File: config.mk
export PLATFORM = ihp-sg13g2
export DESIGN_NAME = dfp128_unpack_seq
export DESIGN_NICKNAME = d
export VERILOG_FILES = /design/src/rtl/dfp128_unpack_seq.sv
export SDC_FILE = /design/constraint.sdc
export NUM_CORES = 1
export LEC_CHECK = 0
export BUFFER_PORTS_ARGS = -buffer_cell sg13g2_buf_2
export CAP_MARGIN = 0
export CORE_MARGIN = 25
export CORE_UTILIZATION = 31
export DETAILED_ROUTE_END_ITERATION = 10
export GPL_TIMING_DRIVEN = 0
export SYNTH_ARGS = -nofsm -noshare
export SYNTH_HDL_FRONTEND = slang
export SYNTH_SLANG_ARGS = --single-unit
export TNS_END_PERCENT = 5
File: constraint.sdc
create_clock -name clk -period 1.5 [get_ports clk]
set_clock_uncertainty 0.1 [all_clocks]
set_input_delay 0 -clock clk [delete_from_list [all_inputs] [get_ports clk]]
set_output_delay 0 -clock clk [all_outputs]
set_load 0.03 [all_outputs]
File: src/rtl/dfp128_unpack_seq.sv
// Sequential decimal128 (DPD) unpacker: comb-field decode on accept, then DPC declets per cycle.
module dfp128_unpack_seq #(
  parameter int unsigned DPC = 1
) (
  input  logic         clk,
  input  logic         rst_n,
  input  logic         ce,
  input  logic         i_valid,
  output logic         i_ready,
  input  logic [127:0] i,
  output logic         o_valid,
  input  logic         o_ready,
  output logic         o_nan,
  output logic         o_qnan,
  output logic         o_snan,
  output logic         o_infinity,
  output logic         o_sign,
  output logic [13:0]  o_exp,
  output logic [135:0] o_sig
);

  localparam int unsigned NDEC  = 11;
  localparam int unsigned CNT_W = 5;
  localparam int unsigned EXP_W = 14;
  localparam int unsigned SIG_W = 136;
  localparam int unsigned DEC_W = 110;

  typedef enum logic [1:0] {
    IDLE   = 2'd0,
    DECODE = 2'd1,
    DONE   = 2'd2
  } state_t;

  state_t             state, state_nxt;
  logic [CNT_W-1:0]   cnt, cnt_nxt;
  logic [DEC_W-1:0]   word, word_nxt;
  logic               o_valid_nxt;
  logic               o_nan_nxt, o_qnan_nxt, o_snan_nxt, o_infinity_nxt, o_sign_nxt;
  logic [EXP_W-1:0]   o_exp_nxt;
  logic [SIG_W-1:0]   o_sig_nxt;

  logic [4:0]         g;
  logic [11:0]        cont;

  assign g       = i[126:122];
  assign cont    = i[121:110];
  assign i_ready = (state == IDLE);

  // One DPD declet (p q r s t u v w x y, p = bit 9) to three BCD digits; non-canonical codes decode to 8/9.
  function automatic logic [11:0] dpd_dec(input logic [9:0] d);
    logic p, q, r, s, t, u, v, w, x, y;
    logic [11:0] res;
    {p, q, r, s, t, u, v, w, x, y} = d;
    res = '0;
    casez ({v, w, x, s, t})
      5'b0????: res = {1'b0, p, q, r, 1'b0, s, t, u, 1'b0, w, x, y};
      5'b100??: res = {1'b0, p, q, r, 1'b0, s, t, u, 3'b100, y};
      5'b101??: res = {1'b0, p, q, r, 3'b100, u, 1'b0, s, t, y};
      5'b110??: res = {3'b100, r, 1'b0, s, t, u, 1'b0, p, q, y};
      5'b11100: res = {3'b100, r, 3'b100, u, 1'b0, p, q, y};
      5'b11101: res = {3'b100, r, 1'b0, p, q, u, 3'b100, y};
      5'b11110: res = {1'b0, p, q, r, 3'b100, u, 3'b100, y};
      default:  res = {3'b100, r, 3'b100, u, 3'b100, y};
    endcase
    return res;
  endfunction

  // Next-state and next-output logic; everything holds unless ce is high.
  always_comb begin
    state_nxt      = state;
    cnt_nxt        = cnt;
    word_nxt       = word;
    o_valid_nxt    = o_valid;
    o_nan_nxt      = o_nan;
    o_qnan_nxt     = o_qnan;
    o_snan_nxt     = o_snan;
    o_infinity_nxt = o_infinity;
    o_sign_nxt     = o_sign;
    o_exp_nxt      = o_exp;
    o_sig_nxt      = o_sig;
    if (ce) begin
      case (state)
        IDLE: begin
          if (i_valid) begin
            state_nxt      = DECODE;
            cnt_nxt        = '0;
            word_nxt       = i[109:0];
            o_sign_nxt     = i[127];
            o_nan_nxt      = 1'b0;
            o_qnan_nxt     = 1'b0;
            o_snan_nxt     = 1'b0;
            o_infinity_nxt = 1'b0;
            o_sig_nxt      = '0;
            if (g[4:3] != 2'b11) begin
              o_exp_nxt           = {g[4:3], cont};
              o_sig_nxt[135:132]  = {1'b0, g[2:0]};
            end else if (g[2:1] != 2'b11) begin
              o_exp_nxt           = {g[2:1], cont};
              o_sig_nxt[135:132]  = {3'b100, g[0]};
            end else if (!g[0]) begin
              o_exp_nxt      = 14'h3FFF;
              o_infinity_nxt = 1'b1;
            end else begin
              o_exp_nxt  = 14'h3FFF;
              o_nan_nxt  = 1'b1;
              o_snan_nxt = i[121];
              o_qnan_nxt = ~i[121];
            end
          end
        end
        DECODE: begin
          for (int unsigned k = 0; k < NDEC; k++) begin
            if (!o_infinity && (k >= 32'(cnt)) && (k < 32'(cnt) + DPC))
              o_sig_nxt[12*k +: 12] = dpd_dec(word[10*k +: 10]);
          end
          cnt_nxt = cnt + CNT_W'(DPC);
          if (32'(cnt) + DPC >= NDEC) begin
            state_nxt   = DONE;
            o_valid_nxt = 1'b1;
          end
        end
        DONE: begin
          if (o_ready) begin
            state_nxt   = IDLE;
            o_valid_nxt = 1'b0;
          end
        end
        default: state_nxt = IDLE;
      endcase
    end
  end

  // State and output registers with synchronous active-low reset.
  always_ff @(posedge clk) begin
    if (!rst_n) begin
      state      <= IDLE;
      cnt        <= '0;
      word       <= '0;
      o_valid    <= 1'b0;
      o_nan      <= 1'b0;
      o_qnan     <= 1'b0;
      o_snan     <= 1'b0;
      o_infinity <= 1'b0;
      o_sign     <= 1'b0;
      o_exp      <= '0;
      o_sig      <= '0;
    end else begin
      state      <= state_nxt;
      cnt        <= cnt_nxt;
      word       <= word_nxt;
      o_valid    <= o_valid_nxt;
      o_nan      <= o_nan_nxt;
      o_qnan     <= o_qnan_nxt;
      o_snan     <= o_snan_nxt;
      o_infinity <= o_infinity_nxt;
      o_sign     <= o_sign_nxt;
      o_exp      <= o_exp_nxt;
      o_sig      <= o_sig_nxt;
    end
  end

endmodule

File: ihp-sg13g2_excerpts/config.mk
# From ihp-sg13g2/config.mk (excerpt)
# The design's config.mk overrides what is set with ?=.
export DONT_USE_CELLS += \
sg13g2_lgcp_1 \
sg13g2_sighold \
sg13g2_slgcp_1 \
sg13g2_dfrbp_2
export IO_PLACER_V ?= Metal2
export IO_PLACER_H ?= Metal3
export MIN_ROUTING_LAYER    ?= Metal2
export MAX_ROUTING_LAYER    ?= Metal5
File: ihp-sg13g2_excerpts/tech.lef
# From ihp-sg13g2/lef/sg13g2_tech.lef (excerpt)
LAYER Metal1
  TYPE ROUTING ;
  DIRECTION HORIZONTAL ;
  PITCH 0.42 ;
  WIDTH 0.16 ;
END Metal1
LAYER Metal2
  TYPE ROUTING ;
  DIRECTION VERTICAL ;
  PITCH 0.48 ;
  WIDTH 0.20 ;
END Metal2
LAYER Metal3
  TYPE ROUTING ;
  DIRECTION HORIZONTAL ;
  PITCH 0.42 ;
  WIDTH 0.20 ;
END Metal3
LAYER Metal4
  TYPE ROUTING ;
  DIRECTION VERTICAL ;
  PITCH 0.48 ;
  WIDTH 0.20 ;
END Metal4
LAYER Metal5
  TYPE ROUTING ;
  DIRECTION HORIZONTAL ;
  PITCH 0.42 ;
  WIDTH 0.20 ;
END Metal5
# From ihp-sg13g2/lef/sg13g2_stdcell.lef (excerpt)
SITE CoreSite
  CLASS CORE ;
  SIZE 0.48 BY 3.78 ;
END CoreSite
File: ihp-sg13g2_excerpts/setRC.tcl
# From ihp-sg13g2/setRC.tcl (excerpt)
# kohm/um and pF/um, for estimates until the routed wires are extracted.
set_layer_rc -layer Metal2 -resistance 2.53519E-03 -capacitance 1.69121E-04
set_layer_rc -layer Metal3 -resistance 1.54329E-03 -capacitance 1.82832E-04
set_layer_rc -layer Metal4 -resistance 6.31424E-04 -capacitance 1.66454E-04
set_layer_rc -layer Metal5 -resistance 6.84051E-04 -capacitance 8.57431E-05
set_wire_rc -signal -resistance 2.07259E-03 -capacitance 1.73072E-04
set_wire_rc -clock -resistance 2.48603E-03 -capacitance 1.44812E-04
File: ihp-sg13g2_excerpts/cells.lib
/* Parts of the Liberty data used for synthesis and timing (excerpt, values as in the source).
   Cells: for some kinds of gate, the type with the most instances after synthesis of the first run.
   It also covers part of the worst setup path after synthesis of the first run. Delay tables are
   given for some arcs of that path. Where several tables fit an arc's edges, the slowest sets its
   delay; tables that set no delay on this path are left out. Further tables are examples, with
   their first few index points only. Other cells, attributes and tables are omitted. */
/* ihp-sg13g2/lib/sg13g2_stdcell_typ_1p20V_25C.lib */
library (sg13g2_stdcell_typ_1p20V_25C) {
  delay_model : table_lookup;
  capacitive_load_unit (1,pf);
  leakage_power_unit : "1pW";
  time_unit : "1ns";
  voltage_unit : "1V";
  nom_temperature : 25;
  nom_voltage : 1.2;
  operating_conditions (sg13g2_stdcell_typ_1p20V_25C) {
    process : 1;
    temperature : 25;
    voltage : 1.2;
  }
  power_lut_template (POWER_7x7ds1) {
    variable_1 : input_transition_time;
    variable_2 : total_output_net_capacitance;
  }
  lu_table_template (TIMING_DELAY_7x7ds1) {
    variable_1 : input_net_transition;
    variable_2 : total_output_net_capacitance;
  }
  power_lut_template (passive_POWER_7x1ds1) {
    variable_1 : input_transition_time;
  }
  cell (sg13g2_a21oi_1) {
    area : 9.072;
    cell_leakage_power : 114.477;
    pin (Y) {
      direction : "output";
      function : "!((A1*A2)+B1)";
      max_capacitance : 0.3;
    }
    pin (A1) {
      direction : "input";
      capacitance : 0.00301392;
    }
    pin (A2) {
      direction : "input";
      capacitance : 0.00304949;
    }
    pin (B1) {
      direction : "input";
      capacitance : 0.00287829;
    }
  }
  cell (sg13g2_buf_1) {
    area : 7.2576;
    cell_leakage_power : 110.317;
    pin (X) {
      direction : "output";
      function : "A";
      max_capacitance : 0.3;
    }
    pin (A) {
      direction : "input";
      capacitance : 0.00226339;
    }
  }
  cell (sg13g2_dfrbpq_1) {
    area : 48.9888;
    cell_leakage_power : 510.516;
    pin (Q) {
      direction : "output";
      function : "IQ";
      max_capacitance : 0.3;
      timing () {
        related_pin : "CLK";
        timing_sense : non_unate;
        timing_type : rising_edge;
        cell_fall (TIMING_DELAY_7x7ds1) {
          index_1 ("0.0186, 0.0966, 0.174, 0.3294, 0.6408, 1.263, 2.5074");
          index_2 ("0.001, 0.0234, 0.039, 0.0648, 0.108, 0.18, 0.3");
          values ( \
            "0.154285, 0.209118, 0.243731, 0.300859, 0.396453, 0.555453, 0.820278", \
            "0.191894, 0.246853, 0.281603, 0.338701, 0.434144, 0.593605, 0.857955", \
            "0.217177, 0.272107, 0.306819, 0.363899, 0.459339, 0.618299, 0.883161", \
            "0.253708, 0.308658, 0.343414, 0.400468, 0.495945, 0.654813, 0.919667", \
            "0.304544, 0.359502, 0.394272, 0.451322, 0.546755, 0.705678, 0.97054", \
            "0.373717, 0.428682, 0.463415, 0.520528, 0.615938, 0.774976, 1.03977", \
            "0.460282, 0.51517, 0.549932, 0.607023, 0.702482, 0.861511, 1.12629" \
          );
        }
      }
    }
    pin (CLK) {
      direction : "input";
      capacitance : 0.00276968;
      internal_power () {
        rise_power (passive_POWER_7x1ds1) {
          index_1 ("0.0186, 0.0966");
          values ( \
            "0.0110468, 0.0106605" \
          );
        }
      }
    }
    pin (D) {
      direction : "input";
      capacitance : 0.00141962;
    }
    pin (RESET_B) {
      direction : "input";
      capacitance : 0.00508666;
    }
    ff (IQ,IQN) {
      clear : "RESET_B'";
      clocked_on : "CLK";
      next_state : "D";
    }
  }
  cell (sg13g2_nand2_1) {
    area : 7.2576;
    cell_leakage_power : 81.2456;
    pin (Y) {
      direction : "output";
      function : "!(A*B)";
      max_capacitance : 0.3;
      internal_power () {
        related_pin : "B";
        rise_power (POWER_7x7ds1) {
          index_1 ("0.0186, 0.0966");
          index_2 ("0.001, 0.0234");
          values ( \
            "0.00191815, 0.00206323", \
            "0.00176814, 0.00192937" \
          );
        }
      }
    }
    pin (A) {
      direction : "input";
      capacitance : 0.00288593;
    }
    pin (B) {
      direction : "input";
      capacitance : 0.00297812;
    }
  }
  cell (sg13g2_o21ai_1) {
    area : 9.072;
    cell_leakage_power : 126.64;
    pin (Y) {
      direction : "output";
      function : "!((A1+A2)*B1)";
      max_capacitance : 0.3;
      timing () {
        related_pin : "B1";
        timing_sense : negative_unate;
        timing_type : combinational;
        when : "(!A1 * A2)";
        cell_rise (TIMING_DELAY_7x7ds1) {
          index_1 ("0.0186, 0.0966, 0.174, 0.3294, 0.6408, 1.263, 2.5074");
          index_2 ("0.001, 0.0234, 0.039, 0.0648, 0.108, 0.18, 0.3");
          values ( \
            "0.0262113, 0.103863, 0.156151, 0.242507, 0.386914, 0.627693, 1.0289", \
            "0.049992, 0.147256, 0.200681, 0.287231, 0.43188, 0.672791, 1.0747", \
            "0.0625123, 0.18345, 0.241251, 0.329751, 0.474512, 0.715363, 1.11694", \
            "0.0802571, 0.241576, 0.311932, 0.411152, 0.56194, 0.803997, 1.20556", \
            "0.103777, 0.328262, 0.421662, 0.547293, 0.722422, 0.979961, 1.38616", \
            "0.13537, 0.446501, 0.576663, 0.744918, 0.972709, 1.28196, 1.72688", \
            "0.176977, 0.604649, 0.788552, 1.02673, 1.33513, 1.7471, 2.29607" \
          );
        }
      }
    }
    pin (A1) {
      direction : "input";
      capacitance : 0.00337155;
    }
    pin (A2) {
      direction : "input";
      capacitance : 0.0033406;
    }
    pin (B1) {
      direction : "input";
      capacitance : 0.00320963;
    }
  }
}
### After elaboration in Yosys (flattened, before gate mapping)

Cells that the tools add are included.

* add/subtract/negate cells: 2
* magnitude comparators: 23
* eq/ne operators: 84
* multiplexer cells: 49
* bitwise operators: 12
* reductions and logical operators: 41

Operator list (count)
* 12-bit one-hot mux with 7 select lines: 11
* 132-bit one-hot mux with 2 select lines: 1
* 5-bit == test, second input constant: 33
* 12-bit two-way mux: 11
* 132-bit two-way mux: 1
* 3-bit by 32-bit less-than comparator with 1-bit output, first input constant: 4
* 3-bit == test, second input constant: 33
* 4-bit by 32-bit less-than comparator with 1-bit output, first input constant: 3
* 1-bit by 32-bit less-than comparator with 1-bit output, first input constant: 2
* 2-bit by 32-bit less-than comparator with 1-bit output, first input constant: 2
* 4-bit AND reduction: 13
* 2-bit inequality test, second input constant: 16
* 14-bit two-way mux: 2
* 1-bit logical AND: 22
* 3-bit by 5-bit >= comparator with 1-bit output, first input constant: 4
* 4-bit by 5-bit >= comparator with 1-bit output, first input constant: 3
* 1-bit two-way mux: 14
* 1-bit inverter: 12
* 1-bit by 5-bit >= comparator with 1-bit output, first input constant: 2
* 2-bit by 5-bit >= comparator with 1-bit output, first input constant: 2
* 5-bit one-hot mux with 2 select lines: 1
* 4-bit two-way mux: 2
* 5-bit by 1-bit adder with 6-bit output, second input constant: 1
* 6-bit by 4-bit >= comparator with 1-bit output, second input constant: 1
* other kinds (11): 15

* register bits: 273
* bits of input ports: 133
* output and inout port bits: 157
* logic and storage cells: 233

### Longest topological paths before layout

Gate-level depths: netlist of the first run.

* word-level depth: 5
* gate-level depth with buffers: 9
* depth with buffers taken out: 5

### Worst setup path after synthesis of the first run

OpenSTA, ideal clock, no wires.

* kind: register to register
* start: register o_infinity
* end: register o_sig[108]
* setup time: 0.128 ns
* arrival time: 1.135 ns
* data required time: 1.272 ns
* slack: 0.138 ns
* cell stages (with the launch flop): 9
* buffers on the path: 3
* period minus slack after synthesis: 1.362 ns
* cells stage by stage: dfrbpq_1 > or2_1 > buf_4 > nor4_2 > a21o_2 > buf_8 > buf_16 > nand4_1 > o21ai_1

* word-level cells in the longest chain between the ends: 5

Ends and longest elaborated chain
* from (decl): RTL line 16 `output logic o_infinity,`
* from (signal assigned): RTL line 155 `o_infinity <= o_infinity_nxt;`
* 1-bit logical NOT: RTL line 113 `if (!o_infinity && (k >= 32'(cnt)) && (k < 32'(cnt) + DPC))`
* 1-bit logical AND (2 in a row): RTL line 113
* 2-bit inequality test (no source line)
* 4-bit AND reduction (no source line)
* to (signal assigned): RTL line 158 `o_sig <= o_sig_nxt;`
* to (decl): RTL line 19 `output logic [135:0] o_sig`

No other way between the ends.
A chain may end at the register's enable or synchronous reset.

### Final worst setup path of the first run

* start: register cnt[4]
* end: register o_sig[111]

* word-level cells in the longest chain between the ends: 5

Ends and longest elaborated chain
* from (decl): RTL line 35 `logic [CNT_W-1:0] cnt, cnt_nxt;`
* from (signal assigned): RTL line 149 `cnt <= cnt_nxt;`
* 5-bit by 1-bit adder with 6-bit output or 4-bit by 5-bit >= comparator with 1-bit output (tied branches): RTL line 113
* 4-bit by 32-bit less-than comparator with 1-bit output or 1-bit logical AND (tied branches): RTL line 113
* 1-bit logical AND (*): RTL line 113
* 2-bit inequality test (no source line) (*)
* 4-bit AND reduction (no source line) (*)

Every way passes the cells marked *; elsewhere a longest branch is shown, timed or not.

### The excerpt's cells in the synthesized netlist of the first run

Cells by type
* nand2_1: count 337, total area 2445.8 um2
* dfrbpq_1: count 273, total area 13373.9 um2
* a21oi_1: count 172, total area 1560.4 um2
* o21ai_1: count 171, total area 1551.3 um2
* buf_1: count 106, total area 769.3 um2
* types not in the excerpt (30): count 511, total area 4950.4 um2
* all cells: count 1570, total area 24651.2 um2

### Cell delays on the worst setup path before layout of the first run

OpenSTA, ideal clock, no wires.

* kind: register to register
* launch clock arrival: 0.0000 ns

Arcs
* dfrbpq_1: pins CLK->Q, edges rise->fall, input transition 0.0000 ns, load capacitance 0.0458 pF, cell delay 0.2497 ns, arrival at the output 0.2497 ns
* or2_1: pins B->X, edges fall->fall, input transition 0.1452 ns, load capacitance 0.0036 pF, cell delay 0.1398 ns, arrival at the output 0.3894 ns
* buf_4: pins A->X, edges fall->fall, input transition 0.0328 ns, load capacitance 0.0200 pF, cell delay 0.0825 ns, arrival at the output 0.4719 ns
* nor4_2: pins C->Y, edges fall->rise, input transition 0.0306 ns, load capacitance 0.0182 pF, cell delay 0.1986 ns, arrival at the output 0.6705 ns
* a21o_2: pins A2->X, edges rise->rise, input transition 0.2137 ns, load capacitance 0.0087 pF, cell delay 0.1731 ns, arrival at the output 0.8436 ns
* buf_8: pins A->X, edges rise->rise, input transition 0.0400 ns, load capacitance 0.0291 pF, cell delay 0.0773 ns, arrival at the output 0.9210 ns
* buf_16: pins A->X, edges rise->rise, input transition 0.0289 ns, load capacitance 0.0312 pF, cell delay 0.0669 ns, arrival at the output 0.9879 ns
* nand4_1: pins D->Y, edges rise->fall, input transition 0.0222 ns, load capacitance 0.0031 pF, cell delay 0.1010 ns, arrival at the output 1.0889 ns
* o21ai_1: pins B1->Y, edges fall->rise, input transition 0.0767 ns, load capacitance 0.0014 pF, cell delay 0.0456 ns, arrival at the output 1.1345 ns

* arrival time: 1.1345 ns
* data required time: 1.2725 ns
* slack: 0.1380 ns

==> impl_metrics.py, run 1 <==
metrics = {
    "synth": {
        "synthSimpleGateAreaFrac_pct": 22.5,
        "synth-compound-area-share_pct": 15.2,
        "synth_comb_area_leader": "simple AND/OR/NAND/NOR gates",
        "synth_mux_area_share_pct": 0.442,
        "synth_seq_area_share_pct": 54.3,
        "synth_cell_types": 35,
        "yosysWarnings": 1,
        "synth_seq_cells": 273,
        "syn_avg_cell_area_um2": 15.7,
        "netlist_area_um2": 24700,
        "synth-xor-area-share_pct": 0,
        "synthCells": 1570,
    },
    "clock_tree": {
        "numCtsBuffers": 44,
        "cts_tree": "done",
        "cts_root_buffer": "buf_16",
        "htreeDepth": 3,
        "clkSinkCount": 273,
        "clock_tree.buffer_depth": 3,
        "clk_latency_ns": 0.27,
        "clkSlewWorstSetupHoldPaths_ns": 0.03,
    },
    "timing": {
        "rsz0062_at_grt": "true",
        "period_share_pct": 101,
        "final_hold_viol_count": 0,
        "slew_headroom_pct": 83.8,
        "clock.fmax_mhz": 660,
        "tightestPinTransition_ns": 0.406,
        "drv_slew": 0,
        "fin_crit_ns": 1.51,
        "worst_slack_ns": -0.0142,
        "finalSetupViolations": 2,
        "fanout_violations": 0,
    },
    "final_layout": {
        "area_growth_pct": 44.4,
        "final_cell_mix": "buf_2, nand2_1, tiehi, dfrbpq_1, o21ai_1",
        "multiInputGateArea_um2": 9530,
        "seq_area_um2": 13400,
        "layoutNonFillerInstCount": 2439,
        "drive_above_1_share_pct": 20.9,
        "mostFrequentLayoutCell": "buf_2",
        "insertedDiodeCount": 0,
        "nFillCells": 4725,
        "final_nets": 2567,
    },
    "floorplanning": {
        "core-area_um2": 78700,
        "io_pins": 290,
        "die_width_um": 332,
        "num_rows": 74,
        "taps": 0,
        "start_util_pct": 31.3,
        "dieArea_um2": 110000,
        "die_height_um": 332,
    },
    "placement": {
        "port_buffers": 288,
        "gp_congestion": 0.547,
        "dpl.cell_count": 2230,
        "place_hpwl_mm": 60.8,
        "place_ws_ns": -0.837,
    },
    "global_route": {
        "first_global_vias": 13700,
        "grt_usage_pct": 8.85,
        "antenna_found_initial": 0,
        "grt_max_degree": 9,
        "grt_pass1_wl_mm": 110,
        "grt-ovfl-total": 0,
    },
    "route": {
        "drt_iter0_markers": 743,
        "drcViolationCount": 0,
        "drtAntennaViolNets": 0,
        "firstDrtPassIters": 5,
        "num_vias": 13400,
        "via_per_inst": 5.49,
        "wl_per_cell_um": 31.4,
        "wl_mm": 76.6,
    },
    "worst_setup_path": {
        "worstSetupPathType": "flop to flop",
        "crit_path_start_kind": "flop",
        "required_ns": 1.54,
        "cp-end-kind": "flop",
        "cp_max_fo": 8,
        "worstPathArrival_ns": 1.56,
    },
    "run": {
        "cap_violations": 0,
    },
    "pwr": {
        "leakagePower_nw": 2930,
        "ir_drop_uv": 38500,
        "power.density_nw_per_um2": 531,
    },
    "min_path": {
        "hold_class": "primary input to flop",
    },
    "run_status": {
        "failed_checks": "setup timing",
        "status": "complete, but fails checks",
    },
}
## timing repair
action	4_1_cts	5_1_grt
setup endpoints to repair	266	216
setup buffers	29	4
pin swaps	29	22
hold buffers	132	0
gates resized for setup	149	52
endpoints found under the hold margin	138	0
## per-stage QoR
step | total power [W] | TNS [ns] | hold slack [ns] | instance area (um^2) | utilization [%]
floorplan | 0.0108 | 0 | -0.000533 | 26600 | -
global placement | 0.0112 | -12.84 | 0.0679 | 29200 | 37.2
detailed placement | 0.0113 | -113.28 | 0.0671 | 30000 | 38.1
CTS | 0.0189 | -0.101 | 0.00275 | 35300 | 44.9
global route | 0.0194 | -2.25 | 0.0375 | 35600 | 45.2
finish | 0.0189 | -0.0243 | 0.0574 | 35600 | 45.2
## routing by layer
| layer | track usage (%) | up-vias | routed length [um] |
|---|---|---|---|
| Metal3 | 13.8 | 339 | 32900 |
| Metal1 | - | 6957 | - |
| Metal2 | 22.2 | 6097 | 41200 |
| Metal5 | 0 | - | 13 |
| Metal4 | 0.244 | 2 | 2520 |
## critical path: stages, from the launching register on
cell and delay [ns]:
dfrbpq_2 0.18, buf_8 0.08, or2_1 0.11, buf_4 0.09
nor4_2 0.16, buf_8 0.13, a21o_2 0.13, buf_8 0.09
buf_16 0.07, buf_8 0.07, nand4_1 0.12, o21ai_1 0.06
## cell usage after synthesis
library cell	number	area share, %
a21oi_1	172	6.3
a21o_1	19	0.98
nand3b_1	17	0.88
nand2_2	1	0.044
mux2_1	6	0.44
nor2_1	56	1.6
nor4_2	3	0.26
nand3_1	123	4.5
buf_2	27	0.99
nand2b_1	21	0.77
nand2b_2	1	0.059
nand4_1	32	1.4
nor2_2	1	0.044
tiehi	1	0.029
and2_1	15	0.55
nand2_1	337	9.9
a21oi_2	3	0.18
or3_1	3	0.15
and4_1	2	0.12
nor2b_2	1	0.052
a21o_2	2	0.12
buf_1	106	3.1
nor3_1	11	0.40
and3_1	7	0.36
buf_8	6	0.57
dfrbpq_1	273	54
a22oi_1	29	1.3
or4_1	1	0.059
buf_4	16	0.94
nor4_1	2	0.088
o21ai_1	171	6.3
nor2b_1	8	0.29
buf_16	2	0.37
inv_1	71	1.6
or2_1	24	0.88
## final timing paths
check	startpoint	endpoint	slack, ns	cells after the start
max reg2reg	cnt[4]	o_sig[111]	-0.01	11
max	cnt[4]	o_sig[111]	-0.01	11
min reg2reg	o_sig[88]	o_sig[88]	0.18	2
min	ce	o_valid	0.06	5
## state kept, by name, indices dropped and copies added (netlist names)
register	cells
o_sig	136
o_qnan	1
o_nan	1
o_valid	1
o_sign	1
word	110
cnt	5
o_exp	14
o_snan	1
o_infinity	1
state	2
## cell type report
type | instances | share of cell area (%)
buffer | 152 | 4.40
timing repair buffer | 551 | 18.2
inverter | 71 | 1.09
clock inverter | 1 | 0.0153
clock buffer | 50 | 6.37
tie | 273 | 5.57
sequential | 273 | 37.6
multi-input combinational | 1068 | 26.8
## logic make-up after synthesis
kind of cell    after synthesis
simple gates                666
compound gates              396
flops                       273
buf+inv                     228
mux                           6
other cells                   1
## report_power, final
group	total (W)	internal (W)	switching (W)
logic	0.00153	0.000696	0.000836
registers	0.0101	0.0101	0.0000531
clock network	0.00724	0.00485	0.00239
total	0.0189	0.0156	0.00328
(Power assumes the default switching activity.)
==> inputs of run 2 (changes only) <==
--- a/config.mk
+++ b/config.mk
@@ -5,6 +5,7 @@
 export SDC_FILE = /design/constraint.sdc
 export NUM_CORES = 1
 export LEC_CHECK = 0
+export ABC_AREA = 1
 export BUFFER_PORTS_ARGS = -buffer_cell sg13g2_buf_2
 export CAP_MARGIN = 0
 export CORE_MARGIN = 25
==> run 2 against run 1 <==
The run now ends clean; maximum frequency is 2.4% higher; first-iteration DRC count is 8.5% lower; register-to-register slack better by 0.04 ns; final area is 0.35% lower; area after synthesis is 0.22% higher; sequential cell count stayed put; utilization is 0.24 points lower; clock-buffer cell count stayed put; sequential share of layout area is 0.14 points higher; largest power group unchanged.
==> impl_metrics.py, run 2 <==
metrics = {
    "final_layout": {
        "top_register": "o_sig",
        "nFillCells": 4800,
        "mostFrequentLayoutCell": "buf_2",
        "final_core_util_pct": 45.0,
        "drive_above_1_share_pct": 19.9,
        "final_cell_mix": "buf_2, nand2_1, tiehi, dfrbpq_1, a21oi_1",
        "largest_reg_flops": 136,
        "reg_top3": "o_sig: 136 flops, word: 110 flops, o_exp: 14 flops",
        "final_nets": 2660,
        "area_growth_pct": 43.6,
        "insertedDiodeCount": 0,
    },
    "worst_setup_path": {
        "r2r_start": "state[0]",
        "cp-end-kind": "flop",
        "regToRegSetupSlack_ns": 0.02,
        "required_ns": 1.56,
        "rr_endpoint": "state[0]",
        "worstPathArrival_ns": 1.53,
        "reg2reg_depth": 8,
        "cp_max_fo": 8,
        "crit_path_start_kind": "flop",
        "worstSetupPathType": "flop to flop",
    },
    "pwr": {
        "p_sw_w": 0.00369,
        "leakagePower_nw": 2930,
        "seqPwrFrac_pct": 53.2,
        "p_clk_share_pct": 36.8,
        "pwr-share-comb_pct": 10.0,
        "total_power_w": 0.0197,
        "p_int_w": 0.0160,
        "ir_drop_uv": 21400,
        "power.density_nw_per_um2": 555,
        "sw_frac_of_total_pct": 18.7,
    },
    "global_route": {
        "grt-ovfl-total": 0,
        "metal4_usage_pct": 0.437,
        "grt.metal3_usage_pct": 13.7,
        "grt_usage_pct": 8.71,
        "grt_max_degree": 9,
        "top_usage_layer": "Metal2",
        "use_metal2_pct": 21.5,
        "antenna_found_initial": 0,
        "first_global_vias": 14000,
        "grt_pass1_wl_mm": 110,
    },
    "timing": {
        "rsz0062_at_grt": "true",
        "tns_ns": 0,
        "final_hold_viol_count": 0,
        "fanout_violations": 0,
        "timing.hold.ws_ns": 0.0934,
        "finalSetupViolations": 0,
        "fin_crit_ns": 1.48,
        "period_share_pct": 98.6,
        "clock.fmax_mhz": 676,
        "slew_headroom_pct": 87.1,
        "tightestPinTransition_ns": 0.323,
        "drv_slew": 0,
    },
    "floorplanning": {
        "die_width_um": 332,
        "taps": 0,
        "core-area_um2": 78800,
        "num_rows": 74,
        "die_height_um": 332,
        "start_util_pct": 31.3,
        "io_pins": 290,
        "dieArea_um2": 110000,
    },
    "synth": {
        "synth-xor-area-share_pct": 0,
        "synthFlopType": "dfrbpq_1",
        "synth_seq_area_share_pct": 54.1,
        "yosysTopAreaCell": "dfrbpq_1",
        "synthCells": 1664,
        "synth.most_common_cell": "nand2_1",
        "synthTopCellsByCount": "nand2_1, dfrbpq_1, a21oi_1, inv_1, o21ai_1",
        "synth_cell_types": 27,
        "synth_comb_area_leader": "simple AND/OR/NAND/NOR gates",
        "synthTopCellsByArea": "dfrbpq_1, nand2_1, a21oi_1",
        "synth-compound-area-share_pct": 16.6,
        "netlist_area_um2": 24700,
        "yosysWarnings": 1,
        "yosys.area.top_type_share_pct": 54.1,
        "synth_mux_area_share_pct": 0,
        "synthSimpleGateAreaFrac_pct": 21.2,
        "syn_avg_cell_area_um2": 14.8,
        "synth_seq_cells": 273,
    },
    "clock_tree": {
        "numCtsBuffers": 44,
        "cts_root_buffer": "buf_16",
        "clkSinkCount": 273,
        "htreeDepth": 3,
        "cts_tree": "done",
        "clkSlewWorstSetupHoldPaths_ns": 0.03,
        "clk_latency_ns": 0.27,
        "clock_tree.buffer_depth": 3,
    },
    "min_path": {
        "hold_end": "word[83]",
        "min_from": "rst_n",
        "hold_class": "primary input to flop",
        "hold_path_depth": 4,
    },
    "route": {
        "drcViolationCount": 0,
        "num_vias": 14000,
        "drt_iter0_markers": 680,
        "via_per_inst": 5.54,
        "drtAntennaViolNets": 0,
        "firstDrtPassIters": 5,
        "wl_mm": 76.0,
        "wl_per_cell_um": 30.0,
    },
    "placement": {
        "place_hpwl_mm": 60.9,
        "gp_congestion": 0.548,
        "port_buffers": 288,
    },
    "run_status": {
        "status": "complete, no violations",
    },
    "run": {
        "cap_violations": 0,
    },
}
## run 2: power groups by stage
| stage | Combinational (W) | Sequential (W) | Clock, W |
|---|---|---|---|
| after floorplan | 0.000806 | 0.0106 | 0 |
| after global placement | 0.00144 | 0.0105 | 0 |
| final | 0.00198 | 0.0105 | 0.00724 |
| after CTS | 0.00190 | 0.0105 | 0.00733 |
| after detailed placement | 0.00156 | 0.0105 | 0 |
| after global routing | 0.00219 | 0.0105 | 0.00760 |
## run 2: cells by family (layout without fill, tap and decap cells)
logic type      after synthesis  after routing
buf+inv                     287            883
compound gates              448            448
flops                       273            273
other cells                   1            273
simple gates                655            655
## run 2: worst max path at each step
stage / start / endpoint / slack (ns) / cells after the start
after CTS: state[1] / o_sig[97] / -0.02 / 11
after floorplan: o_infinity / o_sig[63] / 0.28 / 5
after global routing: state[0] / o_sig[90] / -0.06 / 11
after detailed placement: state[1] / word[3] / -0.86 / 13
after global placement: o_infinity / o_sig[71] / -0.21 / 5
final: state[0] / state[0] / 0.02 / 8
## run 2: final cells by class
cell class	count	area, um^2	share of cell area [%]
Sequential cell	273	13400	37.7
Multi-Input combinational cell	1103	9420	26.6
Timing Repair Buffer	545	6240	17.6
Clock buffer	50	2270	6.39
Tie cell	273	1980	5.59
Buffer	110	1190	3.36
Inverter	177	983	2.77
Clock inverter	1	5.44	0.0153
## run 2: worst max-delay path, cell delays in order (launching register included)
cell and delay, ns:
dfrbpq_2 0.20, buf_1 0.14, buf_4 0.16, nor2_1 0.06, a21oi_1 0.12, inv_1 0.07
a21oi_1 0.07, a21oi_1 0.07, dlygate4sd3_1 0.38
## run 2: what timing repair did
| item | in CTS | in global routing |
|---|---|---|
| pin swaps | 9 | 11 |
| gates resized for setup | 98 | 64 |
| endpoints found under the setup margin | 255 | 209 |
| setup buffers | 19 | 17 |
| hold endpoints to repair | 138 | 0 |
| hold buffers | 133 | 0 |
## run 2: stage by stage
stage,instances,area (um^2),setup WS [ns]
3_5_place_dp,2312,29900,-0.863
4_1_cts,2515,35000,-0.0225
2_1_floorplan,1936,26700,0.279
6_report,2532,35500,0.0212
5_1_grt,2532,35500,-0.0622
3_3_place_gp,2224,29300,-0.211
## run 2: per-layer routing
layer   part of all wire [%]  wire length [um]  vias to the layer above
Metal1                     -                 -                     7163
Metal3                    43             33000                      419
Metal2                    53             39900                     6441
Metal4                   4.1              3080                        6
Metal5                 0.030                23                        -
==> inputs of run 3 (changes only) <==
--- a/config.mk
+++ b/config.mk
@@ -12,6 +12,7 @@
 export CORE_UTILIZATION = 31
 export DETAILED_ROUTE_END_ITERATION = 10
 export GPL_TIMING_DRIVEN = 0
+export PLACE_DENSITY_LB_ADDON = 0.1
 export SYNTH_ARGS = -nofsm -noshare
 export SYNTH_HDL_FRONTEND = slang
 export SYNTH_SLANG_ARGS = --single-unit
==> run 3 against run 2 <==
Hold slack worse by 0.063 ns; die area stayed put; final cell count is 0.16% lower; total power is 0.15% lower; register-to-register slack hardly changed; clock power hardly changed; combinational power hardly changed; first-iteration DRC count is 24% lower; via count is 4.6% lower.
==> impl_metrics.py, run 3 (synthesized netlist as in run 2, its figures left out) <==
metrics = {
    "run_status": {
        "status": "complete, no violations",
    },
    "route": {
        "num_vias": 13400,
        "drt_iter0_markers": 517,
        "wl_mm": 74.5,
        "firstDrtPassIters": 5,
        "drcViolationCount": 0,
        "wl_per_cell_um": 29.5,
        "drtAntennaViolNets": 0,
        "via_per_inst": 5.30,
    },
    "worst_setup_path": {
        "worstSetupPathType": "flop to flop",
        "required_ns": 1.55,
        "rr_endpoint": "word[46]",
        "regToRegSetupSlack_ns": 0.03,
        "reg2reg_depth": 13,
        "startpoint": "state[1]",
        "crit_end": "word[46]",
        "crit_slowest_cell": "dfrbpq_2",
        "critPathBufInv": 8,
        "crit_path_start_kind": "flop",
        "r2r_start": "state[1]",
        "cp-end-kind": "flop",
        "crit_family": "buffers and inverters",
        "cp.depth": 13,
        "slowest_delay_ns": 0.19,
        "cp_max_fo": 8,
        "worstPathArrival_ns": 1.51,
        "path_cells": "inv_2 > nand2_2 > nor2_2 > buf_8 > nand2_2 > buf_8 > buf_16 > buf_16 > buf_16 > buf_2 > buf_8 > o21ai_1 > a21oi_1",
    },
    "floorplanning": {
        "core-area_um2": 78800,
        "die_width_um": 332,
        "num_rows": 74,
        "start_util_pct": 31.3,
        "io_pins": 290,
        "taps": 0,
        "dieArea_um2": 110000,
        "die_height_um": 332,
    },
    "final_layout": {
        "area_growth_pct": 43.7,
        "final_nets": 2656,
        "insertedDiodeCount": 0,
        "drive_above_1_share_pct": 19.6,
        "largest_reg_flops": 136,
        "top_register": "o_sig",
        "mostFrequentLayoutCell": "nand2_1",
        "reg_top3": "o_sig: 136 flops, word: 110 flops, o_exp: 14 flops",
        "final_area_um2": 35500,
        "final_cell_mix": "nand2_1, buf_2, tiehi, dfrbpq_1, a21oi_1",
        "layoutNonFillerInstCount": 2528,
    },
    "run": {
        "cap_violations": 0,
    },
    "clock_tree": {
        "clock_tree.buffer_depth": 3,
        "clk_latency_ns": 0.27,
        "clkSinkCount": 273,
        "clkSlewWorstSetupHoldPaths_ns": 0.03,
        "htreeDepth": 3,
        "numCtsBuffers": 44,
        "cts_tree": "done",
        "cts_root_buffer": "buf_16",
    },
    "placement": {
        "placed_area_um2": 29900,
        "port_buffers": 288,
        "dpl.cell_count": 2312,
        "gp_congestion": 0.532,
        "place_hpwl_mm": 60.1,
    },
    "timing": {
        "tightestPinTransition_ns": 0.347,
        "drv_slew": 0,
        "timing.hold.ws_ns": 0.0301,
        "period_share_pct": 97.7,
        "finalSetupViolations": 0,
        "clock.fmax_mhz": 682,
        "fanout_violations": 0,
        "slew_headroom_pct": 86.2,
        "fin_crit_ns": 1.47,
        "rsz0062_at_grt": "true",
        "tns_ns": 0,
        "final_hold_viol_count": 0,
    },
    "global_route": {
        "grt_max_degree": 9,
        "first_global_vias": 14100,
        "grt_usage_pct": 8.62,
        "grt-ovfl-total": 0,
        "antenna_found_initial": 0,
        "grt_pass1_wl_mm": 108,
    },
    "pwr": {
        "ir_drop_uv": 9710,
        "total_power_w": 0.0197,
        "power.density_nw_per_um2": 553,
        "leakagePower_nw": 2910,
    },
    "min_path": {
        "hold_class": "primary input to flop",
        "min_from": "rst_n",
    },
}
## run 3: worst min-delay path by stage
stage / end / slack [ns] / cells after the start
floorplan: o_snan / 0.01 / 2
global placement: o_sig[132] / 0.09 / 3
detailed placement: o_sig[132] / 0.10 / 3
CTS: word[64] / 0.09 / 4
global route: word[64] / 0.0009 / 4
finish: word[73] / 0.03 / 4
## run 3: tightest hold or removal path: stages
cell     delay (ns)
buf_2          0.16
buf_1          0.13
o21ai_1        0.05
a21oi_1        0.03
## run 3: routing by layer
layer   track usage (%)  wire length (um)
Metal2             20.5             38500
Metal3             14.4             34200
Metal4            0.213              1710
Metal5                0                13
## run 3: what timing repair did
action | CTS | global route
setup endpoints to repair | 259 | 223
pin swaps | 10 | 18
hold buffers | 133 | 0
gates cloned | 0 | 0
resized for setup | 93 | 68
setup buffers | 14 | 18
endpoints found under the hold margin | 136 | 0
## run 3: through the flow
step           util (%)  setup WS, ns
2_1_floorplan         -         0.279
3_3_place_gp       37.2        -0.199
3_5_place_dp       38.0        -0.877
4_1_cts            44.3       -0.0108
5_1_grt            45.1       -0.0697
6_report           45.1        0.0341
## run 3: where the power goes
group          switching (W)  internal (W)  total [W]
clock                0.00238       0.00485    0.00723
combinational        0.00113      0.000834    0.00196
sequential          0.000146        0.0103     0.0105
## run 3: final cells by class
| cell class | count | area, um^2 |
|---|---|---|
| Sequential cell | 273 | 13400 |
| Tie cell | 273 | 1980 |
| Fill cell | 4875 | 43300 |
| Clock buffer | 50 | 2270 |
| Inverter | 177 | 982 |
| Buffer | 110 | 1230 |
| Multi-Input combinational cell | 1103 | 9410 |
| Clock inverter | 1 | 5.44 |
| Timing Repair Buffer | 541 | 6250 |
